This run uses the ASAP7 PDK with modified .lib files. The gates' delay, capacitance and power values were changed, so the results differ from those of the original ASAP7. The other PDK files (.lef, .gds, wire RC) are unchanged.

[src/rtl/iteration_uart_sender_pkg.sv]
// Shared constants and FSM encoding for the sensor-iteration UART sender.
// The iteration and triad widths are common with the data parser.
package iteration_uart_sender_pkg;

  localparam int ITER_WIDTH       = 102;
  localparam int TRIAD_WIDTH      = 68;
  localparam int FRAME_DATA_BYTES = 13;
  localparam int WORD_WIDTH       = 8 * FRAME_DATA_BYTES;

  localparam logic [7:0] SYNC_BYTE_DEFAULT = 8'hA5;

  typedef enum logic [2:0] {
    ST_IDLE      = 3'd0,
    ST_ACK       = 3'd1,
    ST_SEND_SYNC = 3'd2,
    ST_WAIT_BYTE = 3'd3,
    ST_WAIT_LAST = 3'd4
  } state_t;

endpackage

[src/rtl/iteration_uart_sender_uart_tx_byte.sv]
// UART 8N1 byte transmitter. done pulses in the final cycle of the stop bit, and a
// new start is accepted in that same cycle so consecutive bytes leave without a gap.
module uart_tx_byte #(
  parameter int CLKS_PER_BIT = 625
) (
  input  logic       clk_72MHz,
  input  logic       reset_n,
  input  logic       start,
  input  logic [7:0] data,
  output logic       tx,
  output logic       done,
  output logic       busy
);

  localparam int CW = (CLKS_PER_BIT > 1) ? $clog2(CLKS_PER_BIT) : 1;
  localparam logic [CW-1:0] CNT_ONE      = CW'(1);
  localparam logic [CW-1:0] CNT_LAST     = CW'(CLKS_PER_BIT - 1);
  localparam logic [CW-1:0] CNT_STOP_END = CW'(CLKS_PER_BIT - 2);
  localparam logic [3:0]    BIT_STOP     = 4'd9;

  logic [CW-1:0] cnt_q, cnt_d;
  logic [3:0]    bit_q, bit_d;
  logic [7:0]    shift_q, shift_d;
  logic          tx_q, tx_d;
  logic          busy_q, busy_d;
  logic          done_q, done_d;

  // Bit sequencing: start bit, 8 data bits LSB first, stop bit.
  always_comb begin
    cnt_d   = cnt_q;
    bit_d   = bit_q;
    shift_d = shift_q;
    tx_d    = tx_q;
    busy_d  = busy_q;
    done_d  = 1'b0;
    if (start && !busy_q) begin
      shift_d = data;
      tx_d    = 1'b0;
      busy_d  = 1'b1;
      bit_d   = 4'd0;
      cnt_d   = {CW{1'b0}};
    end else if (busy_q) begin
      // The last stop cycle runs with busy low so the next start lands on the bit boundary.
      if (bit_q == BIT_STOP && cnt_q == CNT_STOP_END) begin
        busy_d = 1'b0;
        done_d = 1'b1;
        cnt_d  = {CW{1'b0}};
      end else if (cnt_q == CNT_LAST) begin
        cnt_d = {CW{1'b0}};
        bit_d = bit_q + 4'd1;
        if (bit_q < 4'd8) begin
          tx_d    = shift_q[0];
          shift_d = {1'b0, shift_q[7:1]};
        end else begin
          tx_d = 1'b1;
        end
      end else begin
        cnt_d = cnt_q + CNT_ONE;
      end
    end else begin
      tx_d = 1'b1;
    end
  end

  // Transmitter state registers; line idles high.
  always_ff @(posedge clk_72MHz or negedge reset_n) begin
    if (!reset_n) begin
      cnt_q   <= {CW{1'b0}};
      bit_q   <= 4'd0;
      shift_q <= 8'h00;
      tx_q    <= 1'b1;
      busy_q  <= 1'b0;
      done_q  <= 1'b0;
    end else begin
      cnt_q   <= cnt_d;
      bit_q   <= bit_d;
      shift_q <= shift_d;
      tx_q    <= tx_d;
      busy_q  <= busy_d;
      done_q  <= done_d;
    end
  end

  assign tx   = tx_q;
  assign done = done_q;
  assign busy = busy_q;

endmodule

[src/rtl/iteration_uart_sender.sv]
// Captures a parser iteration word, acknowledges it, and sends it as a
// SYNC + 13 data bytes + XOR checksum UART frame.
module iteration_uart_sender
  import iteration_uart_sender_pkg::*;
#(
  parameter int         CLKS_PER_BIT = 625,
  parameter logic [7:0] SYNC_BYTE    = SYNC_BYTE_DEFAULT,
  parameter int         ACK_TIMEOUT  = 255
) (
  input  logic                  clk_72MHz,
  input  logic                  reset_n,
  input  logic [ITER_WIDTH-1:0] sensor_iterations,
  input  logic                  sensor_data_avl,
  output logic                  reset_parser,
  output logic                  tx,
  output logic                  busy
);

  localparam logic [15:0] ACK_LAST   = 16'(ACK_TIMEOUT - 1);
  localparam logic [3:0]  DATA_BYTES = 4'(FRAME_DATA_BYTES);

  state_t                state_q, state_d;
  logic                  avl_q;
  logic [WORD_WIDTH-1:0] word_q, word_d;
  logic [7:0]            csum_q, csum_d;
  logic [3:0]            idx_q, idx_d;
  logic [15:0]           timer_q, timer_d;
  logic                  busy_q, busy_d;
  logic                  rp_q, rp_d;
  logic                  start_s;
  logic [7:0]            byte_s;
  logic                  tx_done_s;
  logic                  tx_busy_s;

  // Frame sequencing and parser handshake.
  always_comb begin
    state_d = state_q;
    word_d  = word_q;
    csum_d  = csum_q;
    idx_d   = idx_q;
    timer_d = timer_q;
    busy_d  = busy_q;
    rp_d    = rp_q;
    start_s = 1'b0;
    byte_s  = 8'h00;
    case (state_q)
      ST_IDLE: begin
        if (avl_q) begin
          word_d  = {{(WORD_WIDTH-ITER_WIDTH){1'b0}}, sensor_iterations};
          csum_d  = 8'h00;
          timer_d = 16'h0000;
          busy_d  = 1'b1;
          rp_d    = 1'b1;
          state_d = ST_ACK;
        end else begin
          state_d = ST_IDLE;
        end
      end
      ST_ACK: begin
        if (!avl_q || timer_q == ACK_LAST) begin
          rp_d    = 1'b0;
          state_d = ST_SEND_SYNC;
        end else begin
          timer_d = timer_q + 16'h0001;
        end
      end
      ST_SEND_SYNC: begin
        if (!tx_busy_s) begin
          start_s = 1'b1;
          byte_s  = SYNC_BYTE;
          idx_d   = 4'd0;
          state_d = ST_WAIT_BYTE;
        end else begin
          state_d = ST_SEND_SYNC;
        end
      end
      // The next byte is issued on the done pulse itself, so the line never idles mid-frame.
      ST_WAIT_BYTE: begin
        if (tx_done_s) begin
          start_s = 1'b1;
          if (idx_q < DATA_BYTES) begin
            byte_s  = word_q[WORD_WIDTH-1 -: 8];
            csum_d  = csum_q ^ word_q[WORD_WIDTH-1 -: 8];
            word_d  = {word_q[WORD_WIDTH-9:0], 8'h00};
            idx_d   = idx_q + 4'd1;
          end else begin
            byte_s  = csum_q;
            state_d = ST_WAIT_LAST;
          end
        end else begin
          state_d = ST_WAIT_BYTE;
        end
      end
      ST_WAIT_LAST: begin
        if (tx_done_s) begin
          busy_d  = 1'b0;
          state_d = ST_IDLE;
        end else begin
          state_d = ST_WAIT_LAST;
        end
      end
      default: begin
        busy_d  = 1'b0;
        rp_d    = 1'b0;
        state_d = ST_IDLE;
      end
    endcase
  end

  // State, capture and handshake registers.
  always_ff @(posedge clk_72MHz or negedge reset_n) begin
    if (!reset_n) begin
      state_q <= ST_IDLE;
      avl_q   <= 1'b0;
      word_q  <= {WORD_WIDTH{1'b0}};
      csum_q  <= 8'h00;
      idx_q   <= 4'd0;
      timer_q <= 16'h0000;
      busy_q  <= 1'b0;
      rp_q    <= 1'b0;
    end else begin
      state_q <= state_d;
      avl_q   <= sensor_data_avl;
      word_q  <= word_d;
      csum_q  <= csum_d;
      idx_q   <= idx_d;
      timer_q <= timer_d;
      busy_q  <= busy_d;
      rp_q    <= rp_d;
    end
  end

  uart_tx_byte #(
    .CLKS_PER_BIT(CLKS_PER_BIT)
  ) u_tx (
    .clk_72MHz(clk_72MHz),
    .reset_n  (reset_n),
    .start    (start_s),
    .data     (byte_s),
    .tx       (tx),
    .done     (tx_done_s),
    .busy     (tx_busy_s)
  );

  assign reset_parser = rp_q;
  assign busy         = busy_q;

endmodule

[config.mk]
export PLATFORM = asap7
export DESIGN_NAME = iteration_uart_sender
export DESIGN_NICKNAME = d
export VERILOG_FILES = /design/src/rtl/iteration_uart_sender_pkg.sv /design/src/rtl/iteration_uart_sender_uart_tx_byte.sv /design/src/rtl/iteration_uart_sender.sv
export SDC_FILE = /design/constraint.sdc
export NUM_CORES = 1
export LEC_CHECK = 0
export ABC_AREA = 0
export BUFFER_PORTS_ARGS = -buffer_cell BUFx2_ASAP7_75t_R
export CAP_MARGIN = 20
export CORE_MARGIN = 0.75
export CORE_UTILIZATION = 45
export CORNER = TC
export CTS_CLUSTER_SIZE = 8
export DETAILED_ROUTE_END_ITERATION = 10
export PLACE_DENSITY = 0.66
export SYNTH_ARGS = -nofsm -noshare
export SYNTH_HDL_FRONTEND = slang
export SYNTH_SLANG_ARGS = --single-unit
export TC_NLDM_LIB_FILES = /design/modified/asap7sc7p5t_AO_RVT_TT_nldm_211120.lib /design/modified/asap7sc7p5t_INVBUF_RVT_TT_nldm_220122.lib /design/modified/asap7sc7p5t_OA_RVT_TT_nldm_211120.lib /design/modified/asap7sc7p5t_SIMPLE_RVT_TT_nldm_211120.lib /design/modified/asap7sc7p5t_SEQ_RVT_TT_nldm_220123.lib
[constraint.sdc]
# times in ps, capacitances in fF
create_clock -name clk_72MHz -period 260 [get_ports clk_72MHz]
set_input_delay 65 -clock clk_72MHz [delete_from_list [all_inputs] [get_ports clk_72MHz]]
set_output_delay 65 -clock clk_72MHz [all_outputs]
set_load 1 [all_outputs]
[asap7_excerpts/config.mk]
# Some lines of asap7/config.mk
# The design's config.mk overrides what is set with ?=.
export DONT_USE_CELLS          = *x1p*_ASAP7* *xp*_ASAP7*
export DONT_USE_CELLS          += SDF* ICG*
export IO_PLACER_H             ?= M4
export IO_PLACER_V             ?= M5
export MIN_ROUTING_LAYER       ?= M2
export MIN_CLK_ROUTING_LAYER   ?= M4
export MAX_ROUTING_LAYER       ?= M7
[asap7_excerpts/tech.lef]
# Some lines of asap7/lef/asap7_tech_1x_201209.lef
LAYER M1
  TYPE ROUTING ;
  DIRECTION VERTICAL ;
  PITCH 0.036 ;
  WIDTH 0.018 ;
END M1
LAYER M2
  TYPE ROUTING ;
  DIRECTION HORIZONTAL ;
  WIDTH 0.018 ;
  PITCH 0.045 0.036 ;
END M2
LAYER M3
  TYPE ROUTING ;
  DIRECTION VERTICAL ;
  PITCH 0.036 ;
  WIDTH 0.018 ;
END M3
LAYER M4
  TYPE ROUTING ;
  DIRECTION HORIZONTAL ;
  PITCH 0.048 ;
  WIDTH 0.024 ;
END M4
LAYER M5
  TYPE ROUTING ;
  DIRECTION VERTICAL ;
  PITCH 0.048 ;
  WIDTH 0.024 ;
END M5
LAYER M6
  TYPE ROUTING ;
  DIRECTION HORIZONTAL ;
  PITCH 0.064 ;
  WIDTH 0.032 ;
END M6
LAYER M7
  TYPE ROUTING ;
  DIRECTION VERTICAL ;
  PITCH 0.064 ;
  WIDTH 0.032 ;
  TYPE ROUTING ;
  DIRECTION VERTICAL ;
END M7
# Some lines of asap7/lef/asap7sc7p5t_28_R_1x_220121a.lef
SITE asap7sc7p5t
  CLASS CORE ;
  SIZE 0.054 BY 0.270 ;
END asap7sc7p5t
[asap7_excerpts/setRC.tcl]
# Some lines of asap7/setRC.tcl
# Resistance in kohm and capacitance in fF, per um of wire. Final timing uses extracted values instead.
set_layer_rc -layer M2 -resistance 4.62311E-02 -capacitance 1.84542E-01
set_layer_rc -layer M3 -resistance 3.63251E-02 -capacitance 1.53955E-01
set_layer_rc -layer M4 -resistance 2.03083E-02 -capacitance 1.89434E-01
set_layer_rc -layer M5 -resistance 1.93005E-02 -capacitance 1.71593E-01
set_layer_rc -layer M6 -resistance 1.18619E-02 -capacitance 1.76146E-01
set_layer_rc -layer M7 -resistance 1.25311E-02 -capacitance 1.47030E-01
set_wire_rc -signal -resistance 3.23151E-02 -capacitance 1.73323E-01
set_wire_rc -clock -resistance 5.13971E-02 -capacitance 1.44549E-01
[asap7_excerpts/modified/cells.lib]
/* modified .lib (not the original values) */
/* Excerpt of the modified library that the flow read. Cells: for some kinds of gate, the type with
   the most total area after synthesis. It also covers part of the worst setup path after synthesis.
   Some of that path's arcs have their delay table, with only the index points near the path's slews
   and loads. Of an arc's conditions, only those that set its delay on the path are kept. Further
   tables are examples, with their first few index points only. Units and nominal conditions, the
   same in each file, are given once. Everything else is left out. */
/* /design/modified/asap7sc7p5t_AO_RVT_TT_nldm_211120.lib (modified) */
library (asap7sc7p5t_AO_RVT_TT_nldm_211120) {
  delay_model : table_lookup;
  capacitive_load_unit (1,ff);
  leakage_power_unit : "1pW";
  time_unit : "1ps";
  voltage_unit : "1V";
  nom_voltage : 0.7;
  lu_table_template (delay_template_7x7_x1) {
    variable_1 : input_net_transition;
    variable_2 : total_output_net_capacitance;
  }
  power_lut_template (power_template_7x7_x1) {
    variable_1 : input_transition_time;
    variable_2 : total_output_net_capacitance;
  }
  cell (AO21x1_ASAP7_75t_R) {
    area : 0.08748;
    pin (Y) {
      direction : output;
      function : "(A1 * A2) + (B)";
      timing () {
        related_pin : "A2";
        timing_sense : positive_unate;
        timing_type : combinational;
        cell_fall (delay_template_7x7_x1) {
          index_1 ("10, 20");
          index_2 ("0.72, 1.44, 2.88");
          values ( \
            "18.6952, 21.4737, 26.1896", \
            "21.4715, 24.2424, 29.0425" \
          );
        }
      }
    }
    pin (A1) {
      direction : input;
      capacitance : 0.739513;
    }
    pin (A2) {
      direction : input;
      capacitance : 0.758127;
    }
    pin (B) {
      direction : input;
      capacitance : 0.75908;
    }
  }
  cell (AOI21x1_ASAP7_75t_R) {
    area : 0.11664;
    leakage_power () {
      value : 179.012;
    }
    pin (Y) {
      direction : output;
      function : "(!A1 * !B) + (!A2 * !B)";
      internal_power () {
        related_pin : "B";
        when : "(!A1 * !A2)";
        rise_power (power_template_7x7_x1) {
          index_1 ("5, 10");
          index_2 ("0.36, 0.72");
          values ( \
            "0.207999, 0.211235", \
            "0.203288, 0.207313" \
          );
        }
      }
    }
    pin (A1) {
      direction : input;
      capacitance : 1.47965;
    }
    pin (A2) {
      direction : input;
      capacitance : 1.28117;
    }
    pin (B) {
      direction : input;
      capacitance : 1.50871;
    }
  }
}
/* /design/modified/asap7sc7p5t_INVBUF_RVT_TT_nldm_220122.lib (modified) */
library (asap7sc7p5t_INVBUF_RVT_TT_nldm_211120) {
  lu_table_template (delay_template_7x7_x1) {
    variable_1 : input_net_transition;
    variable_2 : total_output_net_capacitance;
  }
  cell (BUFx2_ASAP7_75t_R) {
    area : 0.0729;
    leakage_power () {
      value : 201.91;
    }
    pin (Y) {
      direction : output;
      function : "A";
    }
    pin (A) {
      direction : input;
      capacitance : 0.694563;
    }
  }
  cell (BUFx4f_ASAP7_75t_R) {
    area : 0.11664;
    pin (Y) {
      direction : output;
      function : "A";
      timing () {
        related_pin : "A";
        timing_sense : positive_unate;
        timing_type : combinational;
        cell_fall (delay_template_7x7_x1) {
          index_1 ("10, 20, 40");
          index_2 ("5.76, 11.52");
          values ( \
            "22.7451, 28.0701", \
            "26.4596, 31.7715", \
            "32.9289, 38.3412" \
          );
        }
      }
    }
    pin (A) {
      direction : input;
      capacitance : 1.30545;
    }
  }
  cell (INVx1_ASAP7_75t_R) {
    area : 0.04374;
    leakage_power () {
      value : 67.5296;
    }
    pin (Y) {
      direction : output;
      function : "!A";
      timing () {
        related_pin : "A";
        timing_sense : negative_unate;
        timing_type : combinational;
        cell_rise (delay_template_7x7_x1) {
          index_1 ("5, 10");
          index_2 ("0.72, 1.44");
          values ( \
            "4.62779, 6.59364", \
            "5.82857, 7.78265" \
          );
        }
      }
    }
    pin (A) {
      direction : input;
      capacitance : 0.632327;
    }
  }
}
/* /design/modified/asap7sc7p5t_OA_RVT_TT_nldm_211120.lib (modified) */
library (asap7sc7p5t_OA_RVT_TT_nldm_211120) {
  lu_table_template (delay_template_7x7_x1) {
    variable_1 : input_net_transition;
    variable_2 : total_output_net_capacitance;
  }
  power_lut_template (power_template_7x7_x1) {
    variable_1 : input_transition_time;
    variable_2 : total_output_net_capacitance;
  }
  cell (OA211x2_ASAP7_75t_R) {
    area : 0.11664;
    leakage_power () {
      value : 167.953;
    }
    pin (Y) {
      direction : output;
      function : "(A1 * B * C) + (A2 * B * C)";
      timing () {
        related_pin : "A1";
        timing_sense : positive_unate;
        timing_type : combinational;
        cell_rise (delay_template_7x7_x1) {
          index_1 ("5, 10, 20");
          index_2 ("1.44, 2.88, 5.76");
          values ( \
            "20.8394, 24.1558, 29.693", \
            "21.9555, 25.2762, 30.8068", \
            "24.4073, 27.7159, 33.2302" \
          );
        }
      }
      internal_power () {
        related_pin : "C";
        when : "(!A1 * A2 * B)";
        rise_power (power_template_7x7_x1) {
          index_1 ("5, 10, 20");
          index_2 ("1.44, 2.88, 5.76");
          values ( \
            "0.240835, 0.248746, 0.258853", \
            "0.238313, 0.246402, 0.257203", \
            "0.236516, 0.243985, 0.254137" \
          );
        }
      }
    }
    pin (A1) {
      direction : input;
      capacitance : 0.658924;
    }
    pin (A2) {
      direction : input;
      capacitance : 0.697826;
    }
    pin (B) {
      direction : input;
      capacitance : 0.531646;
    }
    pin (C) {
      direction : input;
      capacitance : 0.546013;
    }
  }
}
/* /design/modified/asap7sc7p5t_SIMPLE_RVT_TT_nldm_211120.lib (modified) */
library (asap7sc7p5t_SIMPLE_RVT_TT_nldm_211120) {
  lu_table_template (delay_template_7x7_x1) {
    variable_1 : input_net_transition;
    variable_2 : total_output_net_capacitance;
  }
  cell (AND2x2_ASAP7_75t_R) {
    area : 0.08748;
    leakage_power () {
      value : 146.79;
    }
    pin (Y) {
      direction : output;
      function : "(A * B)";
      timing () {
        related_pin : "B";
        timing_sense : positive_unate;
        timing_type : combinational;
        cell_rise (delay_template_7x7_x1) {
          index_1 ("5, 10, 20");
          index_2 ("1.44, 2.88");
          values ( \
            "16.0915, 19.0898", \
            "17.4649, 20.4573", \
            "19.9948, 22.9652" \
          );
        }
      }
    }
    pin (A) {
      direction : input;
      capacitance : 0.584824;
    }
    pin (B) {
      direction : input;
      capacitance : 0.63685;
    }
  }
  cell (NAND2x1_ASAP7_75t_R) {
    area : 0.08748;
    leakage_power () {
      value : 134.116;
    }
    pin (Y) {
      direction : output;
      function : "(!A) + (!B)";
      timing () {
        related_pin : "A";
        timing_sense : negative_unate;
        timing_type : combinational;
        cell_rise (delay_template_7x7_x1) {
          index_1 ("5, 10");
          index_2 ("0.72, 1.44");
          values ( \
            "7.99037, 10.2728", \
            "9.31123, 11.6686" \
          );
        }
      }
    }
    pin (A) {
      direction : input;
      capacitance : 1.18822;
    }
    pin (B) {
      direction : input;
      capacitance : 1.1884;
    }
  }
  cell (NOR2x1_ASAP7_75t_R) {
    area : 0.08748;
    leakage_power () {
      value : 98.4754;
    }
    pin (Y) {
      direction : output;
      function : "(!A * !B)";
      timing () {
        related_pin : "A";
        timing_sense : negative_unate;
        timing_type : combinational;
        cell_rise (delay_template_7x7_x1) {
          index_1 ("5, 10, 20");
          index_2 ("0.72, 1.44");
          values ( \
            "8.45149, 11.0064", \
            "9.82071, 12.3957", \
            "11.9946, 14.86" \
          );
        }
      }
    }
    pin (A) {
      direction : input;
      capacitance : 0.971319;
    }
    pin (B) {
      direction : input;
      capacitance : 0.986665;
    }
  }
  cell (OR3x1_ASAP7_75t_R) {
    area : 0.08748;
    leakage_power () {
      value : 150.155;
    }
    pin (Y) {
      direction : output;
      function : "(A) + (B) + (C)";
    }
    pin (A) {
      direction : input;
      capacitance : 0.567849;
    }
    pin (B) {
      direction : input;
      capacitance : 0.53094;
    }
    pin (C) {
      direction : input;
      capacitance : 0.531214;
    }
  }
  cell (OR5x1_ASAP7_75t_R) {
    area : 0.11664;
    pin (Y) {
      direction : output;
      function : "(A) + (B) + (C) + (D) + (E)";
      timing () {
        related_pin : "E";
        timing_sense : positive_unate;
        timing_type : combinational;
        cell_fall (delay_template_7x7_x1) {
          index_1 ("20, 40");
          index_2 ("1.44, 2.88");
          values ( \
            "35.9998, 40.9501", \
            "38.2059, 43.1493" \
          );
        }
      }
    }
    pin (A) {
      direction : input;
      capacitance : 0.495995;
    }
    pin (B) {
      direction : input;
      capacitance : 0.45088;
    }
    pin (C) {
      direction : input;
      capacitance : 0.449286;
    }
    pin (D) {
      direction : input;
      capacitance : 0.449891;
    }
    pin (E) {
      direction : input;
      capacitance : 0.485706;
    }
  }
  cell (TIEHIx1_ASAP7_75t_R) {
    area : 0.04374;
    leakage_power () {
      value : 0.640088;
    }
    pin (H) {
      direction : output;
      function : "1";
    }
  }
  cell (XOR2x2_ASAP7_75t_R) {
    area : 0.16038;
    leakage_power () {
      value : 268.01;
    }
    pin (Y) {
      direction : output;
      function : "(A * !B) + (!A * B)";
      timing () {
        related_pin : "B";
        timing_sense : negative_unate;
        timing_type : combinational;
        when : "A";
        cell_rise (delay_template_7x7_x1) {
          index_1 ("5, 10, 20, 40");
          index_2 ("1.44, 2.88, 5.76");
          values ( \
            "38.0654, 42.5, 50.1228", \
            "40.1016, 44.5366, 52.1298", \
            "44.1551, 48.5895, 56.2053", \
            "51.0304, 55.5418, 63.1526" \
          );
        }
      }
    }
    pin (A) {
      direction : input;
      capacitance : 0.884004;
    }
    pin (B) {
      direction : input;
      capacitance : 0.93315;
    }
  }
}
/* /design/modified/asap7sc7p5t_SEQ_RVT_TT_nldm_220123.lib (modified) */
library (asap7sc7p5t_SEQ_RVT_TT_nldm_220123) {
  lu_table_template (delay_template_7x7) {
    variable_1 : input_net_transition;
    variable_2 : total_output_net_capacitance;
  }
  power_lut_template (passive_power_template_7x1) {
    variable_1 : input_transition_time;
  }
  cell (DFFASRHQNx1_ASAP7_75t_R) {
    area : 0.37908;
    leakage_power () {
      value : 302.983;
    }
    pin (QN) {
      direction : output;
      function : "IQN";
      timing () {
        related_pin : "CLK";
        timing_sense : non_unate;
        timing_type : rising_edge;
        cell_rise (delay_template_7x7) {
          index_1 ("5, 10");
          index_2 ("1.44, 2.88, 5.76, 11.52");
          values ( \
            "58.1668, 66.9516, 81.482, 106.489", \
            "59.9415, 68.7323, 83.2636, 108.271" \
          );
        }
      }
    }
    pin (CLK) {
      direction : input;
      capacitance : 0.425867;
      internal_power () {
        when : "(!D * !RESETN * !SETN * !QN)";
        rise_power (passive_power_template_7x1) {
          index_1 ("5, 10, 20");
          values ( \
            "0.202931, 0.200722, 0.197013" \
          );
        }
      }
    }
    pin (D) {
      direction : input;
      capacitance : 0.516745;
    }
    pin (RESETN) {
      direction : input;
      capacitance : 0.680607;
    }
    pin (SETN) {
      direction : input;
      capacitance : 0.993094;
    }
    ff (IQN,IQNN) {
      clear : "!SETN";
      clocked_on : "CLK";
      next_state : "!D";
      preset : "!RESETN";
    }
  }
}
The following results are with the modified .lib, not the original.
== Use of the excerpt's cells after synthesis ==
Instances and area
  DFFASRHQNx1: count 163, total area 61.790 um2
  OA211x2: count 101, total area 11.781 um2
  AOI21x1: count 95, total area 11.081 um2
  NAND2x1: count 113, total area 9.885 um2
  OR3x1: count 30, total area 2.624 um2
  AND2x2: count 29, total area 2.537 um2
  XOR2x2: count 15, total area 2.406 um2
  BUFx2: count 29, total area 2.114 um2
  AO21x1: count 24, total area 2.100 um2
  INVx1: count 45, total area 1.968 um2
  BUFx4f: count 7, total area 0.816 um2
  OR5x1: count 7, total area 0.816 um2
  NOR2x1: count 7, total area 0.612 um2
  TIEHIx1: count 1, total area 0.044 um2
  types not in the excerpt (22): count 137, total area 15.571 um2
  all cells: count 803, total area 126.146 um2

== Slew, load and delay along the worst setup path after synthesis ==
No wires, ideal clock.
Start of the path
  path type: register -> register
  clock arrival at the launching flip-flop: 0.0 ps
Arcs
  DFFASRHQNx1: timing arc CLK -> QN, transitions rise -> rise, input slew 0.0 ps, fanout 6, output load 5.26 fF, cell delay 77.2 ps, arrival at the output 77.2 ps
  AOI211x1: timing arc A1 -> Y, transitions rise -> fall, input slew 60.9 ps, fanout 2, output load 1.18 fF, cell delay 26.2 ps, arrival at the output 103.4 ps
  OR5x1: timing arc E -> Y, transitions fall -> fall, input slew 31.7 ps, fanout 1, output load 1.56 fF, cell delay 37.7 ps, arrival at the output 141.2 ps
  BUFx6f: timing arc A -> Y, transitions fall -> fall, input slew 15.6 ps, fanout 5, output load 6.46 fF, cell delay 22.8 ps, arrival at the output 164.0 ps
  BUFx4f: timing arc A -> Y, transitions fall -> fall, input slew 12.3 ps, fanout 10, output load 7.65 fF, cell delay 25.4 ps, arrival at the output 189.3 ps
  AO21x1: timing arc A2 -> Y, transitions fall -> fall, input slew 17.8 ps, fanout 1, output load 0.93 fF, cell delay 21.6 ps, arrival at the output 211.0 ps
  XOR2x2: timing arc B -> Y, transitions fall -> rise, input slew 11.0 ps, fanout 1, output load 0.64 fF, cell delay 38.0 ps, arrival at the output 249.0 ps
  AND2x2: timing arc B -> Y, transitions rise -> rise, input slew 11.2 ps, fanout 1, output load 0.52 fF, cell delay 15.8 ps, arrival at the output 264.8 ps
End of the path
  arrival: 264.8 ps
  required time: 240.9 ps
  path slack: -23.9 ps

The following results are with the modified .lib, not the original.
==> flow_summary.yaml <==
placed_design:
  hpwl_microns: 1760
  port_buffers: 107
  placed_cells: 1191
  pre_cts_slack_ps: -11.0
  placed_area_sq_um: 146
  place.gp.congestion: 0.546
floorplanning:
  rows: 61
  core_sq_um: 275
  die-area_sq_um: 333
  die_w_microns: 18.2
  start_util_pct: 45.9
  die_h_microns: 18.2
  io_pins: 108
critical_path:
  slowest_delay_ps: 84
  rr_startpoint: "state_q[1]"
  worstSetupStartpointType: "register"
  crit_family: "flip-flops"
  crit_type: "reg2reg"
  cp.depth: 6
  startpoint: "state_q[1]"
  crit_buf_inv: 1
  critPathMaxFanout: 24
  crit_chain: "NAND2x1 -> OR3x2 -> NAND2x2 -> BUFx6f -> OA211x2 -> AOI21x1"
  worstPathArrival_ps: 337
  crit_required_ps: 333
  r2r_cells: 6
  endpoint_kind: "register"
  crit_slowest_cell: "DFFASRHQNx1"
power:
  p_int_uw: 1560
  powerDensity_nw_per_um2: 17200
  p_sw_share_pct: 41.4
  comb_power_share_pct: 32.8
  finalPower_uw: 2660
  max-vdd-ir-drop_mv: 11.6
  leakagePower_uw: 0.150
  p_switching_uw: 1100
  power_frac_seq_pct: 43.0
  pwr-share-clk_pct: 24.1
outcome:
  failed_checks: "negative setup slack"
  status: "finished, violations left"
clock_network:
  cts.sinks: 163
  cts-buffers-inserted: 17
  root_buffer: "BUFx4"
  cts_tree: "done"
  clk_latency_ps: 97
  clk_path_buf_depth: 2
  htreeDepth: 4
  path_clk_slew_ps: 20
synthesis:
  synthAdderAreaFrac_pct: 0
  synth_cell_types: 36
  async_flop_share_pct: 100
  synth-compound-area-share_pct: 24.8
  ys_ff_latch: 163
  syn_inst: 803
  synthSimpleGateAreaFrac_pct: 18.2
  synth_comb_area_leader: "compound AO/OA/AOI/OAI gates"
  avgSynthCellArea_sq_um: 0.157
  yosys_most_used_dff: "DFFASRHQNx1"
  ys_warn_count: 1
  synthesis.area_sq_um: 126
  synthXorXnorAreaFrac_pct: 2.16
  seq_area_frac_synth_pct: 49.0
global_route:
  grt_pass1_vias: 8124
  grt-ovfl-total: 0
  track_usage_pct: 9.08
  grt_max_degree: 66
  grt_pass1_wl_microns: 4020
finish:
  synthToLayoutAreaGrowth_pct: 22.4
  fin_area_sq_um: 154
  layout.nets: 1233
  drive_gt1_share_pct: 36.5
  layout_common_cells: "163 x DFFASRHQNx1, 163 x TIEHIx1, 141 x BUFx2, 112 x NAND2x1, 101 x OA211x2"
  fillers: 1460
  instances_no_fill: 1263
  diodes: 0
sta:
  layout_setup_ws_ps: -4.39
  rsz0062_at_grt: "true"
  max-slew-margin-rel_pct: 68.4
  setup_viol: 32
  slew_viol_final: 0
  timing.final.hold_violations: 0
  clock-skew-final_ps: 7.40
  fmax_mhz: 3780
  worst_pin_slew_ps: 101
  finalCritPeriodShare_pct: 102
  finalCriticalPeriod_ps: 264
routing:
  viasPerCell: 7.04
  dr.first_iter.drc_count: 335
  route.detailed.drc: 0
  wirelength_m2_microns: 1010
  wl_m3_microns: 1220
  wl_microns: 2490
  wl_m4_microns: 207
  ant_nets: 0
  wl_per_cell_microns: 1.97
  drtPass1Iterations: 4
  vias: 8891
worst_hold_path:
  whs_path_depth: 4
  hp-class: "in2reg"
  min-delay-start: "sensor_iterations[36]"
run:
  cap_violations: 0
[power by group through the flow]
stage	clock [uW]	combinational [uW]	sequential (uW)
floorplan	0	787	1120
global placement	0	836	1160
detailed placement	0	847	1160
CTS	645	859	1140
global route	667	920	1160
finish	640	872	1140
[cell usage after synthesis (8+ instances only)]
cell type	number	area (sq um)
OR2x2	14	1.22
BUFx3	14	1.22
OR3x1	30	2.62
BUFx6f	8	1.17
BUFx2	29	2.11
XOR2x2	15	2.41
INVx1	45	1.97
AO22x1	12	1.57
AND3x1	24	2.10
AO21x1	24	2.10
OAI21x1	11	1.28
AND4x1	9	0.919
OA211x2	101	11.8
NAND2x1	113	9.89
DFFASRHQNx1	163	61.8
AOI21x1	95	11.1
OR4x1	12	1.22
AND2x2	29	2.54
[worst register-to-register path, stage by stage (launching register included)]
cell and delay (ps):
DFFASRHQNx1 84, NAND2x1 20, OR3x2 24, NAND2x2 23, BUFx6f 35, OA211x2 43
AOI21x1 13
[worst paths after layout]
check	to	slack, ps
max	word_q[80]	-4
min	word_q[36]	2
max reg2reg	word_q[80]	-4
min reg2reg	word_q[102]	58
max in group asynchronous	u_tx.cnt_q[5]	166
min in group asynchronous	u_tx.bit_q[1]	5
[registers in the layout (all words and copies together), names as in the netlist]
signal	flops
avl_q	1
busy	1
csum_q	8
idx_q	4
reset_parser	1
state_q	3
timer_q	16
u_tx.bit_q	4
u_tx.busy	1
u_tx.cnt_q	10
u_tx.done	1
u_tx.shift_q	8
u_tx.tx	1
word_q	104
[routing by layer]
layer	track usage [%]	part of all wire (%)
M7	0	0
M5	1.62	1.6
M4	2.34	8.3
M3	17.6	49
M2	23.1	41
M6	0	0
[final cells by class]
| class | instances | area [sq um] | share of cell area, % |
|---|---|---|---|
| Tie cell | 163 | 7.13 | 4.62 |
| Timing Repair Buffer | 202 | 17.4 | 11.3 |
| Clock buffer | 19 | 3.60 | 2.33 |
| Multi-Input combinational cell | 535 | 57.1 | 37.0 |
| Inverter | 46 | 2.03 | 1.31 |
| Clock inverter | 13 | 1.71 | 1.11 |
| Tap cell | 122 | 3.56 | 2.30 |
| Sequential cell | 163 | 61.8 | 40.0 |
[cells by family after synthesis]
logic type / after synthesis
DFF: 163
AOI/OAI and AO/OA: 266
other: 1
xor gates and xnor gates: 17
and+or+nand+nor: 252
buffers and inverters: 104
[through the flow]
stage               hold WS [ps]  utilization, %  setup TNS, ps
finish                      2.40            56.2          -72.3
global placement            58.7            53.0           -277
detailed placement          60.6            53.0           -604
floorplan                   37.5               -           -513
CTS                        0.227            55.5          -8.17
global route               0.101            56.2           -223
[timing repair]
item	in CTS	in global routing
endpoints found under the hold margin	34	19
cloned	1	0
setup endpoints to repair	97	55
pin swaps	3	6
resized for setup	3	8
hold buffers	16	19
setup buffers	3	1
Power figures use the tool's default switching activity.
